--- src/rtl/program_loader.sv ---
// Boot loader: framed byte stream (SYNC, N, N*BPW payload bytes, XOR CHK) -> program memory writes.
// Latency: write strobe the cycle after a word's last byte is accepted; cpu_rst drops on the edge accepting a good CHK.
// Backpressure: byte_ready is low only during the single WRITE cycle; the pending upstream byte is held there.
//
// Ports:
//   clk, rst                 system clock, synchronous active-high reset
//   byte_valid/_data/_ready  upstream byte stream with valid/ready handshake
//   program_write/_addr/_cmd one-cycle program-memory write strobe, address and command word
//   cpu_rst                  holds the core in reset until a frame verifies
//   load_done, load_error    outcome of the most recent frame
module program_loader #(
    parameter int         ADDR = 8,
    parameter int         CODE = 4,
    parameter int         WORD = ADDR + CODE,
    parameter logic [7:0] SYNC = 8'hA5
) (
    input  logic            clk,
    input  logic            rst,
    input  logic            byte_valid,
    input  logic [7:0]      byte_data,
    output logic            byte_ready,
    output logic            program_write,
    output logic [ADDR-1:0] program_addr,
    output logic [WORD-1:0] program_cmd,
    output logic            cpu_rst,
    output logic            load_done,
    output logic            load_error
);

    localparam int BPW  = (WORD + 7) / 8;
    localparam int SHW  = BPW * 8;
    localparam int IDXW = (BPW > 1) ? $clog2(BPW) : 1;
    // Largest word count that fits in memory; an 8-bit N can never exceed 256.
    localparam int MAX_WORDS = (ADDR < 8) ? (1 << ADDR) : 256;

    typedef enum logic [2:0] {
        IDLE,
        COUNT,
        DATA,
        WRITE,
        CHECK,
        DONE,
        ERROR
    } state_t;

    state_t          state_q, state_d;
    logic [ADDR-1:0] addr_d;
    logic [SHW-1:0]  shift_q, shift_d;
    logic [7:0]      words_q, words_d;
    logic [IDXW-1:0] idx_q, idx_d;
    logic [7:0]      acc_q, acc_d;
    logic            cpu_rst_d, done_d, err_d;
    logic            accept;

    assign byte_ready    = (state_q != WRITE);
    assign program_write = (state_q == WRITE);
    assign accept        = byte_valid && byte_ready;
    // Big-endian assembly: the last byte shifted in lands in the low bits.
    assign program_cmd   = shift_q[WORD-1:0];

    always_ff @(posedge clk) begin
        if (rst) begin
            state_q      <= IDLE;
            program_addr <= '0;
            shift_q      <= '0;
            words_q      <= '0;
            idx_q        <= '0;
            acc_q        <= '0;
            cpu_rst      <= 1'b1;
            load_done    <= 1'b0;
            load_error   <= 1'b0;
        end else begin
            state_q      <= state_d;
            program_addr <= addr_d;
            shift_q      <= shift_d;
            words_q      <= words_d;
            idx_q        <= idx_d;
            acc_q        <= acc_d;
            cpu_rst      <= cpu_rst_d;
            load_done    <= done_d;
            load_error   <= err_d;
        end
    end

    always_comb begin
        state_d   = state_q;
        addr_d    = program_addr;
        shift_d   = shift_q;
        words_d   = words_q;
        idx_d     = idx_q;
        acc_d     = acc_q;
        cpu_rst_d = cpu_rst;
        done_d    = load_done;
        err_d     = load_error;

        case (state_q)
            IDLE, DONE, ERROR: begin
                // Only SYNC opens a frame; anything else is consumed and dropped.
                if (accept && byte_data == SYNC) begin
                    state_d   = COUNT;
                    done_d    = 1'b0;
                    err_d     = 1'b0;
                    acc_d     = '0;
                    cpu_rst_d = 1'b1;
                end
            end
            COUNT: begin
                if (accept) begin
                    words_d = byte_data;
                    addr_d  = '0;
                    idx_d   = '0;
                    acc_d   = acc_q ^ byte_data;
                    if (byte_data == 8'd0) begin
                        state_d = CHECK;
                    end else if (int'(byte_data) > MAX_WORDS) begin
                        state_d = ERROR;
                        err_d   = 1'b1;
                    end else begin
                        state_d = DATA;
                    end
                end
            end
            DATA: begin
                if (accept) begin
                    shift_d = (shift_q << 8) | SHW'(byte_data);
                    acc_d   = acc_q ^ byte_data;
                    if (idx_q == IDXW'(BPW - 1)) begin
                        idx_d   = '0;
                        state_d = WRITE;
                    end else begin
                        idx_d = idx_q + 1'b1;
                    end
                end
            end
            WRITE: begin
                // Address wraps naturally at ADDR bits.
                addr_d  = program_addr + 1'b1;
                words_d = words_q - 8'd1;
                state_d = (words_q == 8'd1) ? CHECK : DATA;
            end
            CHECK: begin
                if (accept) begin
                    if (byte_data == acc_q) begin
                        state_d   = DONE;
                        done_d    = 1'b1;
                        cpu_rst_d = 1'b0;
                    end else begin
                        state_d = ERROR;
                        err_d   = 1'b1;
                    end
                end
            end
            default: state_d = IDLE;
        endcase
    end

endmodule

--- config.mk ---
export PLATFORM = asap7
export DESIGN_NAME = program_loader
export DESIGN_NICKNAME = d
export VERILOG_FILES = /design/src/rtl/program_loader.sv
export SDC_FILE = /design/constraint.sdc
export NUM_CORES = 1
export LEC_CHECK = 0
export BUFFER_PORTS_ARGS = -buffer_cell BUFx2_ASAP7_75t_R
export CORE_ASPECT_RATIO = 1.5
export CORE_MARGIN = 1
export CORE_UTILIZATION = 37
export CORNER = BC
export CTS_BUF_LIST = BUFx8_ASAP7_75t_R
export DETAILED_ROUTE_END_ITERATION = 8
export PLACE_DENSITY = 0.63
export SLEW_MARGIN = 20
export SYNTH_ARGS = -nofsm -noshare
export SYNTH_HDL_FRONTEND = slang
export SYNTH_SLANG_ARGS = --single-unit
--- constraint.sdc ---
# times in ps, capacitances in fF
create_clock -name clk -period 540 [get_ports clk]
set_clock_uncertainty 15 [all_clocks]
set_input_delay 27 -clock clk [delete_from_list [all_inputs] [get_ports clk]]
set_output_delay 27 -clock clk [all_outputs]
set_load 5 [all_outputs]
--- asap7_excerpts/config.mk ---
# Some lines of asap7/config.mk
# The design's config.mk overrides what is set with ?=.
export DONT_USE_CELLS          = *x1p*_ASAP7* *xp*_ASAP7*
export DONT_USE_CELLS          += SDF* ICG*
export IO_PLACER_H             ?= M4
export IO_PLACER_V             ?= M5
export MIN_ROUTING_LAYER       ?= M2
export MIN_CLK_ROUTING_LAYER   ?= M4
export MAX_ROUTING_LAYER       ?= M7
--- asap7_excerpts/tech.lef ---
# Some lines of asap7/lef/asap7_tech_1x_201209.lef
LAYER M2
  TYPE ROUTING ;
  DIRECTION HORIZONTAL ;
  WIDTH 0.018 ;
  PITCH 0.045 0.036 ;
END M2
LAYER M3
  TYPE ROUTING ;
  DIRECTION VERTICAL ;
  PITCH 0.036 ;
  WIDTH 0.018 ;
END M3
LAYER M4
  TYPE ROUTING ;
  DIRECTION HORIZONTAL ;
  PITCH 0.048 ;
  WIDTH 0.024 ;
END M4
LAYER M5
  TYPE ROUTING ;
  DIRECTION VERTICAL ;
  PITCH 0.048 ;
  WIDTH 0.024 ;
END M5
LAYER M6
  TYPE ROUTING ;
  DIRECTION HORIZONTAL ;
  PITCH 0.064 ;
  WIDTH 0.032 ;
END M6
LAYER M7
  TYPE ROUTING ;
  DIRECTION VERTICAL ;
  PITCH 0.064 ;
  WIDTH 0.032 ;
  TYPE ROUTING ;
  DIRECTION VERTICAL ;
END M7
# Some lines of asap7/lef/asap7sc7p5t_28_R_1x_220121a.lef
SITE asap7sc7p5t
  CLASS CORE ;
  SIZE 0.054 BY 0.270 ;
END asap7sc7p5t
--- asap7_excerpts/setRC.tcl ---
# Some lines of asap7/setRC.tcl
# kohm/um and fF/um, for estimates until the routed wires are extracted.
set_layer_rc -layer M2 -resistance 4.62311E-02 -capacitance 1.84542E-01
set_layer_rc -layer M3 -resistance 3.63251E-02 -capacitance 1.53955E-01
set_layer_rc -layer M4 -resistance 2.03083E-02 -capacitance 1.89434E-01
set_layer_rc -layer M5 -resistance 1.93005E-02 -capacitance 1.71593E-01
set_layer_rc -layer M6 -resistance 1.18619E-02 -capacitance 1.76146E-01
set_layer_rc -layer M7 -resistance 1.25311E-02 -capacitance 1.47030E-01
set_wire_rc -signal -resistance 3.23151E-02 -capacitance 1.73323E-01
set_wire_rc -clock -resistance 5.13971E-02 -capacitance 1.44549E-01
--- asap7_excerpts/cells.lib ---
/* Parts of the Liberty data used for synthesis and timing (excerpt, values as in the source).
   Cells: for some kinds of gate, the type with the most instances after synthesis of run 1. Some
   cells of the worst setup path after layout of run 1 are included. Delay tables are given for some
   arcs of that path, cut to the rows and columns near its slews and loads. Units and nominal
   conditions, the same in each file, are given once. Other cells, attributes and tables are
   omitted. */
/* asap7/lib/NLDM/asap7sc7p5t_INVBUF_RVT_FF_nldm_220122.lib.gz */
library (asap7sc7p5t_INVBUF_RVT_FF_nldm_211120) {
  delay_model : table_lookup;
  capacitive_load_unit (1,ff);
  leakage_power_unit : "1pW";
  time_unit : "1ps";
  voltage_unit : "1V";
  nom_temperature : 0;
  nom_voltage : 0.77;
  operating_conditions (PVT_0P77V_0C) {
    process : 1;
    temperature : 0;
    voltage : 0.77;
  }
  lu_table_template (delay_template_7x7_x1) {
    variable_1 : input_net_transition;
    variable_2 : total_output_net_capacitance;
  }
  cell (BUFx2_ASAP7_75t_R) {
    area : 0.0729;
    pin (Y) {
      direction : output;
      function : "A";
      max_capacitance : 92.16;
      timing () {
        related_pin : "A";
        timing_sense : positive_unate;
        timing_type : combinational;
        cell_rise (delay_template_7x7_x1) {
          index_1 ("20, 40");
          index_2 ("2.88, 5.76");
          values ( \
            "19.4002, 23.4934", \
            "23.184, 27.2907" \
          );
        }
      }
    }
    pin (A) {
      direction : input;
      capacitance : 0.577042;
      rise_capacitance : 0.577042;
      fall_capacitance : 0.576706;
    }
  }
  cell (INVx1_ASAP7_75t_R) {
    area : 0.04374;
    leakage_power () {
      value : 32.6162;
    }
    pin (Y) {
      direction : output;
      function : "!A";
      max_capacitance : 46.08;
    }
    pin (A) {
      direction : input;
      capacitance : 0.683716;
      rise_capacitance : 0.683678;
      fall_capacitance : 0.683716;
    }
  }
  cell (INVx2_ASAP7_75t_R) {
    area : 0.05832;
    pin (Y) {
      direction : output;
      function : "!A";
      max_capacitance : 92.16;
      timing () {
        related_pin : "A";
        timing_sense : negative_unate;
        timing_type : combinational;
        cell_fall (delay_template_7x7_x1) {
          index_1 ("40, 80");
          index_2 ("5.76, 11.52, 23.04");
          values ( \
            "18.3764, 26.9845, 40.8532", \
            "23.5895, 35.3561, 52.8341" \
          );
        }
      }
    }
    pin (A) {
      direction : input;
      capacitance : 1.32045;
      rise_capacitance : 1.31949;
      fall_capacitance : 1.32045;
    }
  }
  cell (INVx3_ASAP7_75t_R) {
    area : 0.0729;
    pin (Y) {
      direction : output;
      function : "!A";
      max_capacitance : 92.16;
      timing () {
        related_pin : "A";
        timing_sense : negative_unate;
        timing_type : combinational;
        cell_rise (delay_template_7x7_x1) {
          index_1 ("40, 80");
          index_2 ("5.76, 11.52, 23.04");
          values ( \
            "17.4437, 24.6843, 35.7871", \
            "23.4641, 32.9358, 47.7739" \
          );
        }
      }
    }
    pin (A) {
      direction : input;
      capacitance : 1.95945;
      rise_capacitance : 1.95867;
      fall_capacitance : 1.95945;
    }
  }
}
/* asap7/lib/NLDM/asap7sc7p5t_OA_RVT_FF_nldm_211120.lib.gz */
library (asap7sc7p5t_OA_RVT_FF_nldm_211120) {
  cell (OA21x2_ASAP7_75t_R) {
    area : 0.10206;
    leakage_power () {
      value : 118.393;
    }
    pin (Y) {
      direction : output;
      function : "(A1 * B) + (A2 * B)";
      max_capacitance : 92.16;
    }
    pin (A1) {
      direction : input;
      capacitance : 0.618357;
      rise_capacitance : 0.61012;
      fall_capacitance : 0.618357;
    }
    pin (A2) {
      direction : input;
      capacitance : 0.64849;
      rise_capacitance : 0.64849;
      fall_capacitance : 0.648421;
    }
    pin (B) {
      direction : input;
      capacitance : 0.636321;
      rise_capacitance : 0.636321;
      fall_capacitance : 0.629252;
    }
  }
}
/* asap7/lib/NLDM/asap7sc7p5t_SIMPLE_RVT_FF_nldm_211120.lib.gz */
library (asap7sc7p5t_SIMPLE_RVT_FF_nldm_250407) {
  lu_table_template (delay_template_7x7) {
    variable_1 : input_net_transition;
    variable_2 : total_output_net_capacitance;
  }
  cell (NAND2x1_ASAP7_75t_R) {
    area : 0.08748;
    cell_leakage_power : 73.0228;
    leakage_power () {
      value : 73.0228;
    }
    pin (Y) {
      direction : output;
      function : "(!A) + (!B)";
      max_capacitance : 46.08;
    }
    pin (A) {
      direction : input;
      capacitance : 1.07898;
      rise_capacitance : 1.07898;
      fall_capacitance : 1.04531;
    }
    pin (B) {
      direction : input;
      capacitance : 1.08055;
      rise_capacitance : 1.07894;
      fall_capacitance : 1.08055;
    }
  }
  cell (OR3x2_ASAP7_75t_R) {
    area : 0.10206;
    pin (Y) {
      direction : output;
      function : "(A) + (B) + (C)";
      max_capacitance : 92.16;
      timing () {
        related_pin : "C";
        timing_sense : positive_unate;
        timing_type : combinational;
        cell_fall (delay_template_7x7) {
          index_1 ("20, 40, 80");
          index_2 ("11.52, 23.04");
          values ( \
            "42.5824, 56.7753", \
            "45.7129, 59.8987", \
            "50.7063, 65.0995" \
          );
        }
      }
    }
    pin (A) {
      direction : input;
      capacitance : 0.654571;
      rise_capacitance : 0.654571;
      fall_capacitance : 0.653536;
    }
    pin (B) {
      direction : input;
      capacitance : 0.613134;
      rise_capacitance : 0.601292;
      fall_capacitance : 0.613134;
    }
    pin (C) {
      direction : input;
      capacitance : 0.643408;
      rise_capacitance : 0.630368;
      fall_capacitance : 0.643408;
    }
  }
}
/* asap7/lib/NLDM/asap7sc7p5t_SEQ_RVT_FF_nldm_220123.lib */
library (asap7sc7p5t_SEQ_RVT_FF_nldm_220123) {
  lu_table_template (delay_template_7x7) {
    variable_1 : input_net_transition;
    variable_2 : total_output_net_capacitance;
  }
  cell (DFFHQNx1_ASAP7_75t_R) {
    area : 0.2916;
    leakage_power () {
      value : 150.698;
    }
    pin (QN) {
      direction : output;
      function : "IQN";
      max_capacitance : 46.08;
      timing () {
        related_pin : "CLK";
        timing_sense : non_unate;
        timing_type : rising_edge;
        cell_rise (delay_template_7x7) {
          index_1 ("5, 10, 20, 40");
          index_2 ("5.76, 11.52");
          values ( \
            "51.6495, 67.6078", \
            "53.2093, 69.1807", \
            "55.7888, 71.7458", \
            "59.4977, 75.4545" \
          );
        }
      }
    }
    pin (CLK) {
      direction : input;
      capacitance : 0.52201;
      rise_capacitance : 0.517449;
      fall_capacitance : 0.52201;
    }
    pin (D) {
      direction : input;
      capacitance : 0.62135;
      rise_capacitance : 0.62135;
      fall_capacitance : 0.619256;
    }
    ff (IQN,IQNN) {
      clocked_on : "CLK";
      next_state : "!D";
    }
  }
}
# == Yosys cells after proc, flatten, opt, wreduce, memory -nomap -nowiden ==
# Index checks and enable logic that the tools add are counted.
# op_classes
add_sub_neg,3
mul,0
div_mod_pow,0
n_lt_le_gt_ge,0
n_eq_ne,18
shift,0
n_mux,31
bitwise_logic,2
n_reduce_logical,17
# op_table
op,count
one-hot mux 8 bit (2 select lines),3
2-to-1 mux 8 bit,4
2-to-1 mux 3 bit,7
one-hot mux 3 bit (5 select lines),1
"!= test 2 bit, second input constant",7
bitwise OR 12 x 8 -> 12 bit,1
2-to-1 mux 1 bit,11
"== test 3 bit, second input constant",3
"adder 8 x 1 -> 8 bit, second input constant",1
"== test 8 x 1 -> 1 bit, second input constant",1
== test 8 bit,1
"== test 8 bit, second input constant",1
zero test 8 bit,1
one-hot mux 1 bit (2 select lines),4
AND reduction 4 bit,2
nonzero test 2 bit,4
"subtractor 8 x 1 -> 8 bit, second input constant",1
bitwise XOR 8 bit,1
"== test 3 x 2 -> 1 bit, second input constant",2
AND reduction 3 bit,2
AND reduction 5 bit,1
AND reduction 2 bit,2
"== test 3 x 1 -> 1 bit, second input constant",1
zero test 3 bit,1
7 further kinds,8
# totals
ff_bits,43
latchBits,0
mem_bits_rw,0
rom_bits,0
elab_cells,80
memories,0

# == Depth between registers and ports, before layout ==
# Gate-level depths: netlist of run 1.
# logic_depth
depth_word,5
depth_mapped,7
ltp_nobuf,6

# == Worst setup path before layout of run 1 ==
# OpenSTA, ideal clock, no wires.
# synth_path
path_kind,register -> register
start,reg acc_q[6]
end,reg state_q[1]
arrival_ps,169.6
required_time_ps,516.1
slack_ps,346.5
path_stages_with_launch,6
n_path_buf,0
period_less_slack_ps,193.5
path_cell_list,DFFHQNx1 > XNOR2x2 > OR4x1 > OA21x2 > OR4x1 > OA221x2
# synth_between
elab_chain_cells,4
# synth_rtl
item,line_no,text
"start, declared",51,"logic [7:0] acc_q, acc_d;"
"start signal, assigned",68,acc_q <= '0;
"start signal, assigned",78,acc_q <= acc_d;
== test 8 bit,143,if (byte_data == acc_q) begin
2-to-1 mux 2 bit,143,
2-to-1 mux 3 bit,142,if (accept) begin
one-hot mux 3 bit (5 select lines),96,case (state_q)
"end signal, assigned",73,state_q <= state_d;
"end, declared",46,"state_t state_q, state_d;"
# No other way between the ends. The select of a mux whose other input is x is not followed.
# A chain may end at the register's enable or synchronous reset.

# == Worst setup path after layout of run 1 ==
# layout_path
start,reg state_q[2]
end,out program_write
# layout_between
elab_chain_cells,1
# layout_rtl
item,line_no,text
== test 3 x 2 -> 1 bit,56,assign program_write = (state_q == WRITE);
"end, declared",22,"output logic program_write,"
# No other way between the ends.

# == Cells and area after synthesis of run 1, for the excerpt's cell types ==
# synth_cells_by_type
lib_cell,count,total_area_um2
DFFHQNx1,43,12.539
INVx1,37,1.618
OA21x2,19,1.939
NAND2x1,19,1.662
BUFx2,7,0.510
INVx3,2,0.146
OR3x2,1,0.102
INVx2,1,0.058
types not in the excerpt (33),152,18.021
all cells,281,36.596

# == Cell delays on the worst setup path of the routed design of run 1 ==
# With extracted wires. A load is pins plus wire; the timer also models wire resistance, so a delay can differ from the table's value at that load.
# layout_launch
path_kind,register -> output
launch_clock_arrival_ps,36.2
# layout_path_arcs
lib_cell,pins,edge_in_out,input_wire_delay_ps,input_transition_ps,fanout,output_load_fF,arc_delay_ps
DFFHQNx1,CLK -> QN,rise -> rise,0.0,12.9,11,11.10,68.1
INVx2,A -> Y,rise -> fall,1.1,75.4,7,5.80,22.9
OR3x2,C -> Y,fall -> fall,0.5,30.6,15,13.34,45.6
INVx3,A -> Y,fall -> rise,1.0,42.9,9,8.03,20.5
BUFx2,A -> Y,rise -> rise,0.5,27.1,1,5.34,23.9
# layout_path_end
arrival_ps,220.9
required_time_ps,498.0
slack_ps,277.1

==> impl_metrics.env, run 1 <==
export IMPL_p_leak_nw=25.0
export IMPL_r2r_setup_slack_ps=299
export IMPL_synth_cells=281
export IMPL_cp_slowest_stage_delay_ps=68
export IMPL_finalHoldViolCount=0
export IMPL_hold_path_depth=2
export IMPL_yosys_area_share_simple_pct=20.5
export IMPL_clk_pin_slew_ps=13
export IMPL_critPathBufInv=3
export IMPL_drtIter0Drc=86
export IMPL_die_y_microns=14.2
export IMPL_path_max_fanout=15
export IMPL_powerDensity_mw_per_mm2=13200
export IMPL_clock_root_buffer="BUFx8"
export IMPL_row_count=44
export IMPL_status="completed"
export IMPL_layout_common_cells="43 x DFFHQNx1, 38 x INVx1, 35 x BUFx2"
export IMPL_core_area_sq_um=95.6
export IMPL_cts_htree_levels=2
export IMPL_ctsResizeCount=0
export IMPL_max_slew_margin_pct=68.7
export IMPL_drtAntennaViolNets=0
export IMPL_tns_ps=0
export IMPL_clk_path_buf_depth=2
export IMPL_drt_pass1_iter_count=4
export IMPL_grt_pass1_vias=2378
export IMPL_hpwl_microns=529
export IMPL_rsz0062_at_grt="no"
export IMPL_routedWlPerCell_microns=1.80
export IMPL_post_route_min_period_ps=263
export IMPL_crit_type="reg -> out"
export IMPL_nets=317
export IMPL_grt_max_degree=21
export IMPL_dpl_cell_area_sq_um=40.1
export IMPL_synthXorXnorAreaFrac_pct=5.98
export IMPL_areaGrowthSynthToFinish_pct=12.4
export IMPL_cts_buffers=5
export IMPL_initial_utilization_pct=38.3
export IMPL_cts_sinks=43
export IMPL_drive_gt1_share_pct=34.2
export IMPL_cts_tree="built"
export IMPL_end_kind="output pin"
export IMPL_period_share_pct=48.7
export IMPL_grt_usage_pct=6.32
export IMPL_cp_depth=4
export IMPL_drt_total_wl_microns=711
export IMPL_final_area_sq_um=41.1
export IMPL_synth_fp_nets=292
export IMPL_synth_ff_type="DFFHQNx1"
export IMPL_chipWidth_microns=10.1
export IMPL_seq_area_frac_synth_pct=34.3
export IMPL_syn_area_sq_um=36.6
export IMPL_hold_class="in -> reg"
export IMPL_utilization_pct=43.0
export IMPL_die_area_sq_um=144
export IMPL_path_cells="INVx2, OR3x2, INVx3, BUFx2"
export IMPL_slew_violations=0
export IMPL_post_synth_cell_area_avg_sq_um=0.130
export IMPL_dpl_worst_slack_ps=295
export IMPL_critical_path_top_delay_family="flip-flops"
export IMPL_synth_comb_area_leader="compound AO/OA/AOI/OAI gates"
export IMPL_gp_congestion=0.530
export IMPL_yosys_warnings=1
export IMPL_slowest_stage="DFFHQNx1"
export IMPL_io_buffers=35
export IMPL_crit_required_ps=498
export IMPL_synth_compound_area_share_pct=29.4
export IMPL_insertion_delay_ps=36
export IMPL_postCtsSetupRepairBufs=0
export IMPL_vias_per_cell=6.29
export IMPL_ys_ff_latch=43
export IMPL_max_freq_ghz=3.80
export IMPL_route_vias_total=2486
export IMPL_drc=0
export IMPL_yosys_area_share_adder_pct=0.359
export IMPL_startpoint_type="flip-flop"
export IMPL_setup_ws_ps=277
export IMPL_n_antenna_cell=0
export IMPL_tightest_slew_ps=100
export IMPL_synthDistinctLibCells=41
export IMPL_ir_drop_uv=2720
export IMPL_io_pins=36
export IMPL_critPathArrivalTime_ps=221
export IMPL_layout_commonest_cell="DFFHQNx1"
export IMPL_postSynth_asyncResetShare_pct=0
export IMPL_reg2regPathDepth=4
export IMPL_setup_violations=0
export IMPL_hold_buffers=0
export IMPL_grt_overflow=0
export IMPL_num_fill_cells=512
export IMPL_grt_pass1_wl_mm=1.14
export IMPL_maxCapViolations=0
[metrics by stage]
stage | std cells | power, mW | hold slack (ps)
floorplan | 281 | 0.440 | 19.3
global placement | 387 | 0.457 | 20.5
detailed placement | 387 | 0.458 | 20.5
CTS | 395 | 0.543 | 5.71
global route | 395 | 0.560 | 5.39
finish | 395 | 0.541 | 7.36
[cell families (layout without fill, tap and decap cells)]
kind of cell    count (synthesis)  after routing
compound gates                 86             86
simple gates                   81             81
buf+inv                        57             83
flops                          43             43
xor+xnor                       13             13
fa+ha+maj                       1              1
[report_power, final]
group	leakage [nW]	internal (mW)	total [mW]	switching [mW]
Sequential	7.01	0.161	0.193	0.0321
Clock	0.875	0.0442	0.0876	0.0434
Combinational	17.1	0.117	0.260	0.143
Total	25.0	0.322	0.541	0.219
[sequential cells by signal (all words and copies together), names as in the netlist]
register and cells:
shift_q 12, acc_q 8, idx_q 1, cpu_rst 1, program_addr 8, load_error 1
state_q 3, load_done 1, words_q 8
[final cells by class]
type	instances	area (sq um)	area share [%]
multi-input cells	181	20.6	50.1
flip-flops and latches	43	12.5	30.5
well taps	88	2.57	6.24
repair buffers	35	2.55	6.20
inverters	40	1.82	4.43
clock buffers	5	0.875	2.13
clock inverters	3	0.190	0.461
[cell usage after synthesis (5+ instances only)]
cell type | instances | share of area (%)
AND2x2 | 10 | 2.4
AND3x1 | 15 | 3.6
AO21x1 | 17 | 4.1
AOI21x1 | 6 | 1.9
AOI221x1 | 10 | 5.6
BUFx2 | 7 | 1.4
BUFx3 | 5 | 1.2
DFFHQNx1 | 43 | 34
INVx1 | 37 | 4.4
NAND2x1 | 19 | 4.5
NOR2x1 | 10 | 2.4
OA211x2 | 15 | 4.8
OA21x2 | 19 | 5.3
OR3x1 | 5 | 1.2
OR4x1 | 9 | 2.5
XNOR2x1 | 7 | 3.3
XNOR2x2 | 5 | 2.2
[final timing paths]
path                              startpoint             to
worst max-delay path              state_q[2]  program_write
worst min-delay path            byte_data[2]     shift_q[2]
worst max register to register    state_q[0]       acc_q[7]
worst min register to register       cpu_rst        cpu_rst
[worst reg2reg max path, stage by stage (launching register included)]
cell      delay, ps
DFFHQNx1         69
XOR2x2           39
AND3x1           50
AO21x1           42
AOI221x1         22
[routing by layer]
metal,up-vias,wire [microns],track usage (%)
M1,1022,-,-
M2,1342,267,13.1
M3,100,371,13.7
M4,22,50,1.77
M5,0,21,1.94
M6,0,0,0
M7,-,0,0
(Power assumes the default switching activity.)
==> run 2, diff against run 1 <==
==> constraint.sdc (replaced) <==
# times in ps, capacitances in fF
create_clock -name clk -period 250 [get_ports clk]
set_clock_uncertainty 15 [all_clocks]
set_input_delay 12.5 -clock clk [delete_from_list [all_inputs] [get_ports clk]]
set_output_delay 12.5 -clock clk [all_outputs]
set_load 5 [all_outputs]
==> impl_metrics.env, run 2 (synthesis gave the netlist of run 1 again) <==
export IMPL_drt_pass1_iter_count=3
export IMPL_hold_path_depth=4
export IMPL_cts_sinks=43
export IMPL_cp_slowest_stage_delay_ps=68
export IMPL_startpoint_type="flip-flop"
export IMPL_grt_usage_pct=6.38
export IMPL_post_route_min_period_ps=226
export IMPL_crit_type="reg -> out"
export IMPL_io_pins=36
export IMPL_swShare_pct=40.5
export IMPL_hold_class="in -> reg"
export IMPL_n_antenna_cell=0
export IMPL_slowest_stage="DFFHQNx1"
export IMPL_maxCapViolations=0
export IMPL_drt_total_wl_microns=713
export IMPL_drive_gt1_share_pct=37.0
export IMPL_clock_root_buffer="BUFx8"
export IMPL_p_leak_nw=25.8
export IMPL_drtAntennaViolNets=0
export IMPL_max_slew_margin_pct=71.4
export IMPL_ir_drop_uv=6580
export IMPL_insertion_delay_ps=38
export IMPL_hpwl_microns=531
export IMPL_regArea_sq_um=12.5
export IMPL_io_buffers=35
export IMPL_drc=0
export IMPL_cts_htree_levels=2
export IMPL_pwr_share_comb_pct=49.3
export IMPL_critPathBufInv=2
export IMPL_multi_input_area_sq_um=20.6
export IMPL_status="completed"
export IMPL_max_freq_ghz=4.42
export IMPL_die_y_microns=14.2
export IMPL_crit_required_ps=223
export IMPL_finalHoldViolCount=0
export IMPL_route_vias_total=2605
export IMPL_critPathArrivalTime_ps=199
export IMPL_drtIter0Drc=98
export IMPL_layout_common_cells="43 x DFFHQNx1, 42 x BUFx2, 37 x INVx1"
export IMPL_pwr_share_seq_pct=34.4
export IMPL_path_max_fanout=14
export IMPL_slew_violations=0
export IMPL_reg2regPathDepth=5
export IMPL_grt_max_degree=21
export IMPL_critical_path_top_delay_family="flip-flops"
export IMPL_gp_congestion=0.514
export IMPL_nets=329
export IMPL_row_count=44
export IMPL_num_fill_cells=512
export IMPL_p_int_mw=0.711
export IMPL_core_area_sq_um=95.6
export IMPL_tightest_slew_ps=91.5
export IMPL_end_kind="output pin"
export IMPL_vias_per_cell=6.40
export IMPL_areaGrowthSynthToFinish_pct=15.1
export IMPL_cts_tree="built"
export IMPL_layout_commonest_cell="DFFHQNx1"
export IMPL_tns_ps=0
export IMPL_clk_path_buf_depth=2
export IMPL_setup_violations=0
export IMPL_cts_buffers=5
export IMPL_switchingPower_mw=0.484
export IMPL_rsz0062_at_grt="no"
export IMPL_powerDensity_mw_per_mm2=28400
export IMPL_die_area_sq_um=144
export IMPL_pwr_share_clk_pct=16.3
export IMPL_clk_pin_slew_ps=14
export IMPL_top_register="shift_q"
export IMPL_routedWlPerCell_microns=1.75
export IMPL_chipWidth_microns=10.1
export IMPL_cp_depth=3
export IMPL_grt_pass1_vias=2449
export IMPL_path_cells="OR3x2, BUFx3, BUFx2"
export IMPL_hold_ws_ps=1.36
export IMPL_largest_reg_flops=12
export IMPL_period_share_pct=90.5
export IMPL_grt_overflow=0
export IMPL_grt_pass1_wl_mm=1.17
export IMPL_initial_utilization_pct=38.3
run 2: routing by layer:
layer | vias to the layer above | track usage, % | wire (microns)
M7 | - | 0 | 0
M6 | 0 | 0 | 0
M5 | 0 | 1.83 | 19
M4 | 21 | 1.91 | 49
M3 | 105 | 13.4 | 384
M2 | 1431 | 13.6 | 259
M1 | 1048 | - | -
run 2: power by group through the flow:
stage | clock network, mW | registers, mW | logic [mW]
after floorplan | 0 | 0.391 | 0.560
after global placement | 0 | 0.419 | 0.583
after detailed placement | 0 | 0.420 | 0.584
after CTS | 0.197 | 0.411 | 0.588
after global routing | 0.204 | 0.415 | 0.612
final | 0.195 | 0.411 | 0.588
run 2: worst min-delay path, cell delays in order:
cell and delay (ps):
BUFx2 13, INVx1 15, AOI21x1 11, AOI211x1 13
run 2: per-stage QoR:
stage,utilization (%),cell area (sq um),cells,setup WS (ps),power [mW]
2_1_floorplan,-,36.6,281,56.5,0.951
3_3_place_gp,42.4,40.5,392,34.1,1.00
3_5_place_dp,42.4,40.5,392,31.2,1.00
4_1_cts,44.1,42.1,407,26.5,1.20
5_1_grt,44.1,42.1,407,20.4,1.23
6_report,44.1,42.1,407,23.7,1.19
run 2: final cells by class:
cell class	count	area share, %
Multi-Input combinational cell	181	48.9
Tap cell	88	6.09
Clock inverter	3	0.554
Clock buffer	5	2.08
Inverter	40	4.33
Timing Repair Buffer	47	8.31
Sequential cell	43	29.8
run 2: path summary, 6_finish.rpt:
kind | slack [ps] | start | end
worst max-delay path | 24 | state_q[0] | byte_ready
worst min-delay path | 1 | byte_data[6] | acc_q[6]
worst min register to register | 21 | cpu_rst | cpu_rst
worst max register to register | 28 | state_q[0] | words_q[3]
run 2: timing repair:
item                                    in CTS  in global routing
gates resized for setup                      0                  0
endpoints found under the setup margin       0                  0
endpoints found under the hold margin       22                  0
hold buffers                                 7                  0
setup buffers                                0                  0
==> run 3, diff against run 2 <==
==> constraint.sdc (replaced) <==
# times in ps, capacitances in fF
create_clock -name clk -period 280 [get_ports clk]
set_clock_uncertainty 15 [all_clocks]
set_input_delay 14 -clock clk [delete_from_list [all_inputs] [get_ports clk]]
set_output_delay 14 -clock clk [all_outputs]
set_load 5 [all_outputs]
==> impl_metrics.env, run 3 (synthesis gave the netlist of run 1 again) <==
export IMPL_clock_root_buffer="BUFx8"
export IMPL_io_buffers=35
export IMPL_drt_pass1_iter_count=3
export IMPL_vias_per_cell=6.31
export IMPL_max_freq_ghz=4.25
export IMPL_layout_common_cells="43 x DFFHQNx1, 42 x BUFx2, 37 x INVx1"
export IMPL_cts_tree="built"
export IMPL_drtIter0Drc=72
export IMPL_period_share_pct=84.0
export IMPL_crit_type="reg -> out"
export IMPL_pwr_share_comb_pct=49.3
export IMPL_hpwl_microns=533
export IMPL_chipWidth_microns=10.1
export IMPL_n_antenna_cell=0
export IMPL_largest_reg_flops=12
export IMPL_finalHoldViolCount=0
export IMPL_nets=326
export IMPL_max_slew_margin_pct=69.3
export IMPL_initial_utilization_pct=38.3
export IMPL_num_fill_cells=524
export IMPL_powerDensity_mw_per_mm2=25300
export IMPL_grt_overflow=0
export IMPL_areaGrowthSynthToFinish_pct=14.4
export IMPL_grt_pass1_wl_mm=1.16
export IMPL_die_area_sq_um=144
export IMPL_routedWlPerCell_microns=1.75
export IMPL_path_max_fanout=15
export IMPL_startpoint_type="flip-flop"
export IMPL_row_count=44
export IMPL_insertion_delay_ps=37
export IMPL_drive_gt1_share_pct=36.4
export IMPL_end_kind="output pin"
export IMPL_route_vias_total=2549
export IMPL_hold_class="in -> reg"
export IMPL_die_y_microns=14.2
export IMPL_core_area_sq_um=95.6
export IMPL_ir_drop_uv=6870
export IMPL_tightest_slew_ps=98.3
export IMPL_grt_usage_pct=6.34
export IMPL_top_register="shift_q"
export IMPL_switchingPower_mw=0.428
export IMPL_grt_max_degree=21
export IMPL_cts_buffers=5
export IMPL_gp_congestion=0.507
export IMPL_cts_htree_levels=2
export IMPL_cts_sinks=43
export IMPL_maxCapViolations=0
export IMPL_hold_ws_ps=2.93
export IMPL_m3_length_microns=383
export IMPL_crit_required_ps=251
export IMPL_p_leak_nw=25.5
export IMPL_wl_m2_microns=258
export IMPL_setup_violations=0
export IMPL_post_route_min_period_ps=235
export IMPL_ctsResizeCount=0
export IMPL_p_int_mw=0.631
export IMPL_io_pins=36
export IMPL_clk_path_buf_depth=2
export IMPL_hold_buffers=7
export IMPL_drtAntennaViolNets=0
export IMPL_pwr_share_seq_pct=34.3
export IMPL_critPathArrivalTime_ps=206
export IMPL_drc=0
export IMPL_clk_pin_slew_ps=14
export IMPL_dr_wl_m4_microns=46
export IMPL_tns_ps=0
export IMPL_swShare_pct=40.4
export IMPL_drt_total_wl_microns=709
export IMPL_layout_commonest_cell="DFFHQNx1"
export IMPL_rsz0062_at_grt="no"
export IMPL_grt_pass1_vias=2497
export IMPL_status="completed"
export IMPL_pwr_share_clk_pct=16.4
export IMPL_slew_violations=0
export IMPL_postCtsSetupRepairBufs=0
-- run 3: cell count changes in the layout (fill, tap and decap cells not counted) --
| cell | change |
|---|---|
| BUFx3 | -3 |
-- run 3: routing by layer --
layer	up-vias	track usage, %	share of wire, %
M1	1042	-	-
M2	1383	12.6	36
M3	102	14.2	54
M4	22	1.80	6.5
M5	0	1.80	3.0
M6	0	0	0
M7	-	0	0
-- run 3: worst paths after layout --
check / start / endpoint / slack (ps) / depth (start not counted)
worst max-delay path: state_q[0] / program_write / 45 / 3
worst min-delay path: byte_data[6] / acc_q[6] / 3 / 4
worst max register to register: state_q[0] / state_q[2] / 55 / 5
worst min register to register: cpu_rst / cpu_rst / 21 / 1
-- run 3: cell type report --
class | instances | area, sq um | area share (%)
multi-input cells | 181 | 20.6 | 49.2
repair buffers | 44 | 3.24 | 7.73
inverters | 40 | 1.82 | 4.35
flip-flops and latches | 43 | 12.5 | 30.0
well taps | 88 | 2.57 | 6.13
clock inverters | 3 | 0.233 | 0.557
clock buffers | 5 | 0.875 | 2.09
-- run 3: worst max-delay path, cell delays in order, from the launching register on --
cell and delay [ps]:
DFFHQNx1 67, OR3x2 54, INVx3 20, BUFx2 24
-- run 3: power groups by stage --
stage               clock [mW]  sequential (mW)  combinational, mW
global placement             0            0.371              0.520
finish                   0.174            0.363              0.522
CTS                      0.176            0.363              0.524
detailed placement           0            0.371              0.520
floorplan                    0            0.349              0.500
global route             0.181            0.367              0.545
-- run 3: through the flow --
step	cells	utilization (%)	area [sq um]	setup slack, ps	power, mW
after floorplan	281	-	36.6	86.5	0.849
after global placement	389	42.1	40.2	54.1	0.891
after detailed placement	389	42.1	40.2	51.0	0.891
after CTS	404	43.8	41.9	44.5	1.06
after global routing	404	43.8	41.9	37.2	1.09
final	404	43.8	41.9	44.9	1.06
